## config.mk

```make
export PLATFORM = asap7
export DESIGN_NAME = cmos_capture_ctrl
export DESIGN_NICKNAME = d
export VERILOG_FILES = /design/src/rtl/cmos_capture_ctrl.sv
export SDC_FILE = /design/constraint.sdc
export NUM_CORES = 1
export LEC_CHECK = 0
export ABC_AREA = 1
export BUFFER_PORTS_ARGS = -buffer_cell BUFx2_ASAP7_75t_R
export CAP_MARGIN = 5
export CORE_MARGIN = 1
export CORE_UTILIZATION = 40
export CORNER = WC
export CTS_CLUSTER_DIAMETER = 25
export DETAILED_ROUTE_END_ITERATION = 8
export GPL_TIMING_DRIVEN = 0
export PLACE_DENSITY_LB_ADDON = 0.12
export REMOVE_ABC_BUFFERS = 1
export SYNTH_ARGS = -nofsm -noshare
export SYNTH_HDL_FRONTEND = slang
export SYNTH_SLANG_ARGS = --single-unit
```

## constraint.sdc

```tcl
# times in ps, capacitances in fF
create_clock -name pclk -period 1300 [get_ports pclk]
set_clock_uncertainty 20 [all_clocks]
set_input_delay 130 -clock pclk [delete_from_list [all_inputs] [get_ports pclk]]
set_output_delay 130 -clock pclk [all_outputs]
set_load 3 [all_outputs]
```

## src/rtl/cmos_capture_ctrl.sv

```systemverilog
// Camera capture gate: warm-up frame skipping, vsync-framed capture with line/size checks.
// Optional frame/error counters are compiled in with `define CMOS_CAPTURE_STATS_EN.
module cmos_capture_ctrl #(
  parameter int unsigned SKIP_FRAMES = 10,
  parameter int unsigned H_ACT       = 1280,
  parameter int unsigned V_ACT       = 720
) (
  input  logic        pclk,
  input  logic        rst,
  input  logic        start,
  input  logic        single,
  input  logic        stop,
  input  logic        vs_i,
  input  logic        de_i,
  input  logic [7:0]  pdata_i,
  output logic        de_o,
  output logic [7:0]  pdata_o,
  output logic        frame_start,
  output logic        frame_done,
  output logic        busy,
  output logic [11:0] line_cnt,
  output logic        err_size
`ifdef CMOS_CAPTURE_STATS_EN
  ,
  output logic [15:0] frame_cnt,
  output logic [7:0]  err_cnt
`endif
);

  localparam logic [12:0] LINE_BYTES = 13'(2 * H_ACT);
  localparam logic [11:0] V_LINES    = 12'(V_ACT);
  localparam logic [7:0]  SKIP_N     = 8'(SKIP_FRAMES);
  localparam logic        HAS_SKIP   = (SKIP_FRAMES != 0);

  typedef enum logic [1:0] {
    ST_IDLE,
    ST_SKIP,
    ST_WAIT_VS,
    ST_CAPTURE
  } state_t;

  state_t      state_q;
  logic        vs_d_q;
  logic        de_d_q;
  logic        warm_done_q;
  logic        stop_pend_q;
  logic        single_q;
  logic        partial_q;
  logic [7:0]  skip_cnt_q;
  logic [12:0] byte_cnt_q;
  logic [11:0] line_cnt_q;
  logic        de_o_q;
  logic [7:0]  pdata_o_q;
  logic        frame_start_q;
  logic        frame_done_q;
  logic        err_size_q;

  logic        vs_rise;
  logic        de_fall;
  logic        in_capture;
  logic        byte_ok;
  logic        line_fall;
  logic        line_bad;
  logic        frame_full;
  logic        early_vs;
  logic        frame_end;
  logic        err_evt;
  logic        end_to_idle;
  logic [11:0] line_cnt_d;
  logic [7:0]  skip_cnt_d;

  assign vs_rise     = vs_i & ~vs_d_q;
  assign de_fall     = ~de_i & de_d_q;
  assign in_capture  = (state_q == ST_CAPTURE);
  assign byte_ok     = in_capture & de_i & ~partial_q & ~vs_rise;
  assign line_fall   = in_capture & de_fall & ~partial_q;
  assign line_cnt_d  = line_cnt_q + 12'd1;
  assign skip_cnt_d  = skip_cnt_q + 8'd1;
  assign line_bad    = (byte_cnt_q != LINE_BYTES);
  assign frame_full  = line_fall & (line_cnt_d == V_LINES);
  // A vsync that lands together with the closing line edge is treated as a clean frame end.
  assign early_vs    = in_capture & vs_rise & ~frame_full;
  assign frame_end   = frame_full | early_vs;
  assign err_evt     = (line_fall & line_bad) | early_vs;
  assign end_to_idle = single_q | stop_pend_q | stop;

  always_ff @(posedge pclk) begin
    if (rst) begin
      state_q       <= ST_IDLE;
      vs_d_q        <= 1'b0;
      de_d_q        <= 1'b0;
      warm_done_q   <= 1'b0;
      stop_pend_q   <= 1'b0;
      single_q      <= 1'b0;
      partial_q     <= 1'b0;
      skip_cnt_q    <= 8'd0;
      byte_cnt_q    <= 13'd0;
      line_cnt_q    <= 12'd0;
      de_o_q        <= 1'b0;
      pdata_o_q     <= 8'd0;
      frame_start_q <= 1'b0;
      frame_done_q  <= 1'b0;
      err_size_q    <= 1'b0;
    end else begin
      vs_d_q        <= vs_i;
      de_d_q        <= de_i;
      frame_start_q <= 1'b0;
      frame_done_q  <= 1'b0;
      de_o_q        <= byte_ok;

      if (byte_ok) begin
        pdata_o_q <= pdata_i;
        if (byte_cnt_q != 13'h1FFF) begin
          byte_cnt_q <= byte_cnt_q + 13'd1;
        end
      end

      case (state_q)
        ST_IDLE: begin
          stop_pend_q <= 1'b0;
          if (start && !stop) begin
            single_q   <= single;
            err_size_q <= 1'b0;
            if (!warm_done_q && HAS_SKIP) begin
              state_q <= ST_SKIP;
            end else begin
              state_q <= ST_WAIT_VS;
            end
          end
        end

        ST_SKIP: begin
          if (stop) begin
            state_q <= ST_IDLE;
          end else if (vs_rise) begin
            skip_cnt_q <= skip_cnt_d;
            if (skip_cnt_d == SKIP_N) begin
              warm_done_q <= 1'b1;
              state_q     <= ST_WAIT_VS;
            end
          end
        end

        ST_WAIT_VS: begin
          if (stop) begin
            state_q <= ST_IDLE;
          end else if (vs_rise) begin
            state_q       <= ST_CAPTURE;
            frame_start_q <= 1'b1;
            line_cnt_q    <= 12'd0;
            byte_cnt_q    <= 13'd0;
            // Sensor already mid-line at the frame edge: drop that line until de_i drops.
            partial_q     <= de_i;
          end
        end

        ST_CAPTURE: begin
          if (stop) begin
            stop_pend_q <= 1'b1;
          end
          if (de_fall && partial_q) begin
            partial_q <= 1'b0;
          end
          if (line_fall) begin
            line_cnt_q <= line_cnt_d;
            byte_cnt_q <= 13'd0;
          end
          if (err_evt) begin
            err_size_q <= 1'b1;
          end
          if (frame_end) begin
            frame_done_q <= 1'b1;
            state_q      <= end_to_idle ? ST_IDLE : ST_WAIT_VS;
          end
        end

        default: state_q <= ST_IDLE;
      endcase
    end
  end

  assign de_o        = de_o_q;
  assign pdata_o     = pdata_o_q;
  assign frame_start = frame_start_q;
  assign frame_done  = frame_done_q;
  assign busy        = (state_q != ST_IDLE);
  assign line_cnt    = line_cnt_q;
  assign err_size    = err_size_q;

`ifdef CMOS_CAPTURE_STATS_EN
  logic [15:0] frame_cnt_q;
  logic [7:0]  err_cnt_q;

  always_ff @(posedge pclk) begin
    if (rst) begin
      frame_cnt_q <= 16'd0;
      err_cnt_q   <= 8'd0;
    end else begin
      if (frame_end) begin
        frame_cnt_q <= frame_cnt_q + 16'd1;
      end
      if (err_evt && (err_cnt_q != 8'hFF)) begin
        err_cnt_q <= err_cnt_q + 8'd1;
      end
    end
  end

  assign frame_cnt = frame_cnt_q;
  assign err_cnt   = err_cnt_q;
`endif

endmodule

```

==> reports/qor.yml, run 1 <==
cts_setup_buffers: 0
rsz0062_at_grt: "false"
wire_per_inst_um: 1.49
diodes: 0
grt_pass1_vias: 2712
setup_viol: 0
slew_violations: 0
path_class: "register to register"
utilization_pct: 44.6
final.period_utilization_pct: 47.8
synth_top_area_cell: "DFFHQNx1"
placed_cell_area_um2: 46.6
timing.slew.headroom_pct: 49.2
dieWidth_um: 12.3
path_clk_slew_ps: 69
r2r_end: "byte_cnt_q[0]"
track_usage_pct: 5.87
irDropWorstVdd_v: 0.000544
gr-total-overflow: 0
first_iter_violations: 79
grt_max_degree: 20
core-area_um2: 106
design_area_um2: 47.2
tightest_slew_ps: 163
cap_violations: 0
place_ws_ps: 681
cts_tree: "built"
gp_congestion: 0.507
antenna_left: 0
setup.worst_path.start: "state_q[0]"
grt_pass1_wl_mm: 1.17
cp_num_cells: 7
start_util_pct: 40.4
syn_inst: 350
cts-hold-fix-buffers: 0
final_cell_mix: "INVx1 (61), DFFHQNx1 (53), BUFx2 (47)"
r2r_setup_slack_ps: 679
powerDensity_nw_per_um2: 1620
cp-start-kind: "register"
hold_viol_final: 0
synth_top_area_share_pct: 36.1
via_per_inst: 6.15
timing.final.ws_setup_ps: 679
firstDrtPassIters: 3
async_reset_ff_share_pct: 0
dp_hpwl_um: 531
rows: 38
area_growth_pct: 10.3
vias: 2816
ys_warn_count: 1
endpoint: "byte_cnt_q[0]"
fin_setup_tns_ps: 0
nets: 396
cts_buffers: 5
drive_gt1_share_pct: 35.6
min_period_ps: 621
cts_sinks: 53
hp-class: "primary input to register"
ys.flop_type: "DFFHQNx1"
die_y_um: 12.3
synth_area_um2: 42.8
yosys_register_bits: 53
root_buffer: "BUFx2"
clock_latency_ps: 89
crit_arrival_ps: 666
mostFrequentLayoutCell: "INVx1"
crit_buf_inv: 1
worstReg2RegStart: "state_q[0]"
p_leak_uw: 0.594
htreeDepth: 2
synthTopCellsByArea: "DFFHQNx1 (36%), OA21x2 (6.4%), INVx1 (6.3%)"
end_kind: "register"
ios: 40
fmax_mhz: 1610
cpPeakStageDelay_ps: 135
cp.required_ps: 1345
die_area_um2: 152
drc: 0
numPortBuffers: 39
yosysUniqueCellTypes: 39
r2r_cells: 7
ctsResizeCount: 0
cp_top_family: "simple AND/OR/NAND/NOR gates"
run_status: "complete, no violations"
cts_max_path_buffers: 2
wl_um: 684
path_cells: "NOR2x2 -> NAND2x1 -> OR3x1 -> INVx1 -> NAND2x2 -> OR2x2 -> AND3x2"
critPathSlowestCell: "DFFHQNx1"
synth-seq-area-share_pct: 36.1
synth.avg_cell_area_um2: 0.122
critPathMaxFanout: 12
==> metal layers <==
layer  vias to the layer above  wire length, µm  GRT usage (%)
M4                          32               50           2.01
M6                           0                0              0
M1                        1181                -              -
M3                         108              326           11.7
M5                           0               26           2.05
M7                           -                0              0
M2                        1495              281           12.9
==> power by group <==
part | switching, µW | total, µW | internal [µW] | leakage [µW]
sequential | 1.97 | 42.8 | 40.7 | 0.135
clock | 11.5 | 16.4 | 4.84 | 0.00754
combinational | 9.28 | 17.5 | 7.75 | 0.452
==> metrics by stage <==
stage | total power (µW) | instances | hold slack, ps
after global placement | 62.1 | 449 | 63.9
after floorplan | 58.9 | 334 | 60.9
after detailed placement | 62.2 | 450 | 64.3
final | 76.7 | 458 | 44.4
after global routing | 79.7 | 458 | 32.7
after CTS | 77.6 | 458 | 40.3
==> layout make-up <==
class                      instances  area, µm²
fill                             577       58.6
multi-input combinational        211       22.7
sequential                        53       15.5
inverter                          70       3.21
timing repair buffer              40       2.99
tap                               76       2.22
clock buffer                       8      0.583
==> logic make-up (layout without fill, tap and decap cells) <==
kind of cell	Yosys count	after routing	share of synthesized area, %
XOR/XNOR	2	2	0.750
flip-flops	53	53	36.1
adder cells (fa/ha/maj)	1	1	0.307
AND/OR/NAND/NOR	127	127	31.0
AO/OA/AOI/OAI	81	81	21.1
buffers and inverters	86	118	10.7
==> how the worst min path moves through the flow <==
stage / startpoint / endpoint / slack, ps / cells past startpoint
final: vs_i / vs_d_q / 44 / 2
after global routing: vs_i / vs_d_q / 33 / 2
after CTS: vs_i / vs_d_q / 40 / 2
after detailed placement: byte_cnt_q[1] / byte_cnt_q[1] / 64 / 1
after global placement: byte_cnt_q[1] / byte_cnt_q[1] / 64 / 1
after floorplan: byte_cnt_q[1] / byte_cnt_q[1] / 61 / 1
==> worst register-to-register path: stages (launching register included) <==
cell and delay [ps]:
DFFHQNx1 135, NOR2x2 63, NAND2x1 28, OR3x1 88
INVx1 105, NAND2x2 70, OR2x2 49, AND3x2 40
==> sequential cells by signal, summed over array words and instances, names as in the netlist, 2 cells and up <==
name	cells
line_cnt	12
state_q	2
pdata_o	8
byte_cnt_q	13
skip_cnt_q	8
==> cell usage after synthesis, types with 3 or more instances <==
cell type	number
OR3x1	9
OA211x2	4
NOR2x2	11
AND3x1	17
BUFx6f	3
INVx1	62
AOI21x1	12
DFFHQNx1	53
NAND2x1	27
AO21x1	11
OA21x2	27
INVx2	7
NAND2x2	9
BUFx2	12
AND2x2	15
AO32x1	6
NAND3x1	4
NOR2x1	19
OAI21x1	15
(Power assumes the default switching activity.)
==> inputs of run 2 (changes only) <==
Clock period 1300 ps to 506 ps, I/O delays scaled along.
==> reports/qor.yml, run 2 (synthesis results as in run 1) <==
cpPeakStageDelay_ps: 116  # -19 ps
dieWidth_um: 12.3  # unchanged
fmax_mhz: 2070  # +28%
r2r_setup_slack_ps: 22  # -657 ps
critPathSlowestCell: "DFFHQNx2"
final_cell_mix: "BUFx2 (67), INVx1 (60), DFFHQNx1 (50)"
regArea_um2: 15.5  # +0.28%
first_iter_violations: 82  # +3.8%
r2r_end: "byte_cnt_q[11]"
cts_buffers: 5  # unchanged
wl_m4_um: 52  # +4.0%
clock_latency_ps: 88  # about the same
core-area_um2: 106  # unchanged
grt_pass1_vias: 2798  # +3.2%
setup.worst_path.start: "state_q[1]"
timing.final.ws_setup_ps: 22.1  # -657 ps
cp_num_cells: 7  # unchanged
cap_violations: 0  # unchanged
dp_hpwl_um: 531  # unchanged
design_area_um2: 48.7  # +3.2%
diodes: 0  # unchanged
r2r_cells: 7  # unchanged
worstReg2RegStart: "state_q[1]"
place_ws_ps: -113  # -794 ps
timing.slew.headroom_pct: 67.3  # +18 points
top_register: "byte_cnt_q"
die_area_um2: 152  # unchanged
cp.required_ps: 550  # -795 ps
wire_per_inst_um: 1.47  # -1.4%
cts_tree: "built"
dr_wl_m3_um: 339  # +4.0%
run_status: "complete, no violations"
antenna_left: 0  # unchanged
hp-class: "primary input to register"
gp_congestion: 0.507  # unchanged
rsz0062_at_grt: "false"
path_cells: "NOR2x2 -> NAND2x1 -> OR3x2 -> INVx2 -> NAND2x2 -> OR3x1 -> AOI21x1"
cp-start-kind: "register"
final.period_utilization_pct: 95.6  # +48 points
placed_cell_area_um2: 46.6  # unchanged
cts_max_path_buffers: 2  # unchanged
setup_viol: 0  # unchanged
gr-total-overflow: 0  # unchanged
end_kind: "register"
irDropWorstVdd_v: 0.00155  # +180%
grt_max_degree: 20  # unchanged
htreeDepth: 2  # unchanged
drive_gt1_share_pct: 40.0  # +4.4 points
wl_m2_um: 285  # +1.4%
root_buffer: "BUFx2"
nets: 416  # +5.1%
crit_buf_inv: 1  # unchanged
powerDensity_nw_per_um2: 4100  # +150%
crit_arrival_ps: 528  # -138 ps
largest_reg_flops: 13  # unchanged
path_class: "register to register"
multiInputGateArea_um2: 22.7  # about the same
numPortBuffers: 39  # unchanged
p_leak_uw: 0.616  # +3.7%
track_usage_pct: 6.04  # +0.17 points
mostFrequentLayoutCell: "BUFx2"
slew_violations: 0  # unchanged
cts_sinks: 53  # unchanged
vias: 2905  # +3.2%
area_growth_pct: 13.9
wl_um: 704  # +2.9%
path_clk_slew_ps: 71  # about the same
cp_top_family: "simple AND/OR/NAND/NOR gates"
hold_viol_final: 0  # unchanged
die_y_um: 12.3  # unchanged
start_util_pct: 40.4  # unchanged
drc: 0  # unchanged
via_per_inst: 6.08  # -1.2%
nFillCells: 576  # -0.17%
firstDrtPassIters: 3  # unchanged
critPathMaxFanout: 12  # unchanged
endpoint: "byte_cnt_q[11]"
rows: 38  # unchanged
grt_pass1_wl_mm: 1.20  # +3.0%
tightest_slew_ps: 105  # -58.0 ps
hold_ws_ps: 14.5  # -29.9 ps
min_period_ps: 484  # -137 ps
ios: 40  # unchanged
[run 2: cell count changes in the layout (fill, tap and decap cells not counted), sizes merged]
cell,before,now
BUF,48,68
[run 2: routing by layer]
metal | part of all wire, % | vias up | track usage (%)
M1 | - | 1221 | -
M2 | 40 | 1540 | 13.2
M3 | 48 | 111 | 12.2
M4 | 7.4 | 33 | 2.04
M5 | 3.7 | 0 | 2.08
M6 | 0 | 0 | 0
M7 | 0 | - | 0
[run 2: cell type report]
type	count	share of cell area, %
well taps	76	4.55
inverters	70	6.61
flip-flops and latches	53	31.8
clock buffers	8	1.20
multi-input cells	211	46.7
repair buffers	60	9.13
[run 2: metrics by stage]
stage | instances | power, µW | utilization, % | TNS [ps]
3_5_place_dp | 450 | 159 | 44.0 | -642
2_1_floorplan | 334 | 151 | - | -60.1
4_1_cts | 477 | 202 | 45.9 | 0
3_3_place_gp | 449 | 159 | 43.9 | -612
5_1_grt | 478 | 208 | 46.0 | 0
6_report | 478 | 200 | 46.0 | 0
[run 2: worst min-delay path, delay by kind of cell]
family | cells | cell delay, ps
AOI/OAI and AO/OA | 2 | 57
buffers and inverters | 2 | 49
[run 2: how the worst min path moves through the flow]
stage | slack, ps | cells past startpoint | end | from
2_1_floorplan | 22 | 1 | line_cnt[4] | rst
3_3_place_gp | 64 | 1 | byte_cnt_q[1] | byte_cnt_q[1]
3_5_place_dp | 64 | 1 | byte_cnt_q[1] | byte_cnt_q[1]
4_1_cts | 1 | 3 | single_q | single
5_1_grt | 4 | 4 | pdata_o[1] | pdata_i[1]
6_report | 15 | 4 | pdata_o[1] | pdata_i[1]
[run 2: timing repair]
action                                  4_1_cts  5_1_grt
hold buffers                                 17        1
resized for setup                             4        1
endpoints found under the setup margin       21        2
hold endpoints to repair                     18        1
setup buffers                                 2        0
[run 2: report_power, final]
part | internal [µW] | switching, µW
sequential | 105 | 3.04
combinational | 22.2 | 26.9
clock | 12.4 | 29.6
==> inputs of run 3 (changes only) <==
Settings changed: CORE_ASPECT_RATIO set to 1.5.
==> reports/qor.yml, run 3 (synthesis results as in run 1) <==
gp_congestion: 0.516  # +1.7%
slew_violations: 0  # unchanged
area_growth_pct: 17.5
end_kind: "register"
fmax_mhz: 2070  # +0.29%
path_clk_slew_ps: 50  # -21 ps
critPathMaxFanout: 4  # -8
p_leak_uw: 0.639  # +3.7%
htreeDepth: 2  # unchanged
grt_pass1_vias: 2872  # +2.6%
final.period_utilization_pct: 95.4  # -0.28 points
fin_cells: 493  # +3.1%
clock_latency_ps: 88  # about the same
antenna_left: 0  # unchanged
wl_m2_um: 296  # +3.9%
worstReg2RegStart: "line_cnt[4]"
wl_m4_um: 28  # -46%
diodes: 0  # unchanged
track_usage_pct: 6.12  # +0.080 points
setup.worst_path.start: "line_cnt[4]"
final_cell_mix: "INVx1 (60), BUFx2 (58), DFFHQNx1 (51)"
path_class: "register to register"
ios: 40  # unchanged
wl_um: 723  # +2.7%
mostFrequentLayoutCell: "INVx1"
nets: 415  # -0.24%
hp-class: "primary input to register"
grt_max_degree: 20  # unchanged
tightest_slew_ps: 115  # +9.97 ps
first_iter_violations: 30  # -63%
crit_arrival_ps: 533  # +5 ps
min_period_ps: 483  # -1.39 ps
cts_buffers: 5  # unchanged
fin_setup_tns_ps: 0  # unchanged
die_area_um2: 153  # +0.56%
powerDensity_nw_per_um2: 4770  # +16%
top_register: "byte_cnt_q"
irDropWorstVdd_v: 0.00140  # -9.5%
vias: 2831  # -2.5%
r2r_cells: 9  # +2
run_status: "complete, no violations"
via_per_inst: 5.74  # -5.5%
hold_end: "skip_cnt_q[0]"
root_buffer: "BUFx4"
r2r_end: "state_q[1]"
hold_depth: 4  # unchanged
start_util_pct: 41.2  # +0.73 points
setup_viol: 0  # unchanged
core-area_um2: 104  # -1.8%
gr-total-overflow: 0  # unchanged
wire_per_inst_um: 1.47  # -0.43%
cp-start-kind: "register"
largest_reg_flops: 13  # unchanged
rows: 46  # +21%
cts_max_path_buffers: 2  # unchanged
firstDrtPassIters: 2  # -1
dieWidth_um: 10.4  # -15%
drc: 0  # unchanged
hold_viol_final: 0  # unchanged
grt_pass1_wl_mm: 1.23  # +2.3%
dp_cells: 466  # +3.6%
nFillCells: 566  # -1.7%
dp_hpwl_um: 548  # +3.3%
die_y_um: 14.7  # +19%
cts_sinks: 53  # unchanged
drive_gt1_share_pct: 39.7  # -0.40 points
numPortBuffers: 39  # unchanged
cts_tree: "built"
r2r_setup_slack_ps: 23  # about the same
cp.required_ps: 556  # +6 ps
timing.slew.headroom_pct: 64.2  # -3.1 points
min_from: "rst"
utilization_pct: 48.3  # +2.3 points
rsz0062_at_grt: "false"
dr_wl_m3_um: 371  # +9.4%
cap_violations: 0  # unchanged
==> run 3: worst max-delay path by stage <==
stage / depth (start not counted) / slack, ps / end
detailed placement: 7 / -111 / byte_cnt_q[0]
global placement: 7 / -110 / byte_cnt_q[0]
CTS: 7 / 0.4 / byte_cnt_q[8]
global route: 8 / 2 / byte_cnt_q[7]
finish: 9 / 23 / state_q[1]
floorplan: 7 / -31 / byte_cnt_q[0]
==> run 3: per-layer routing <==
layer  GRT usage [%]  up-vias  part of all wire [%]
M1                 -     1219                     -
M2              12.8     1511                    41
M3              13.1       73                    51
M4              1.55       28                   3.9
M5              2.20        0                   3.7
M6                 0        0                     0
M7                 0        -                     0
==> run 3: what timing repair did <==
action,4_1_cts,5_1_grt
endpoints found under the hold margin,18,0
setup buffers,0,2
resized for setup,4,1
pin swaps,0,0
endpoints found under the setup margin,20,6
hold buffers,17,0
==> run 3: cell type report <==
class	instances	area (µm²)	area share, %
repair buffers	59	4.37	8.70
well taps	92	2.68	5.34
flip-flops and latches	53	15.5	30.8
clock inverters	1	0.350	0.696
multi-input cells	211	22.7	45.3
clock buffers	7	1.39	2.76
inverters	70	3.24	6.44
==> run 3: power breakdown <==
group          switching, µW  internal [µW]
Sequential              3.58            105
Combinational           26.5           22.1
Clock                   35.4           46.7
==> run 3: per-stage QoR <==
stage / hold slack (ps) / setup slack, ps / area, µm² / total power (µW)
CTS: 4.36 / 0.404 / 50.1 / 241
floorplan: 21.9 / -31.4 / 41.4 / 151
global placement: 63.7 / -110 / 46.9 / 159
detailed placement: 63.8 / -111 / 47.1 / 159
global route: 7.50 / 1.55 / 50.3 / 247
finish: 6.90 / 23.5 / 50.3 / 240
==> run 3: worst max-delay path: stages (launching register included) <==
cell      delay, ps
DFFHQNx1        127
NOR2x2           48
AND2x2           43
NAND2x1          29
OAI21x1          23
OR3x1            56
OAI21x1          30
OAI21x1          30
AND2x2           42
NOR2x2           15
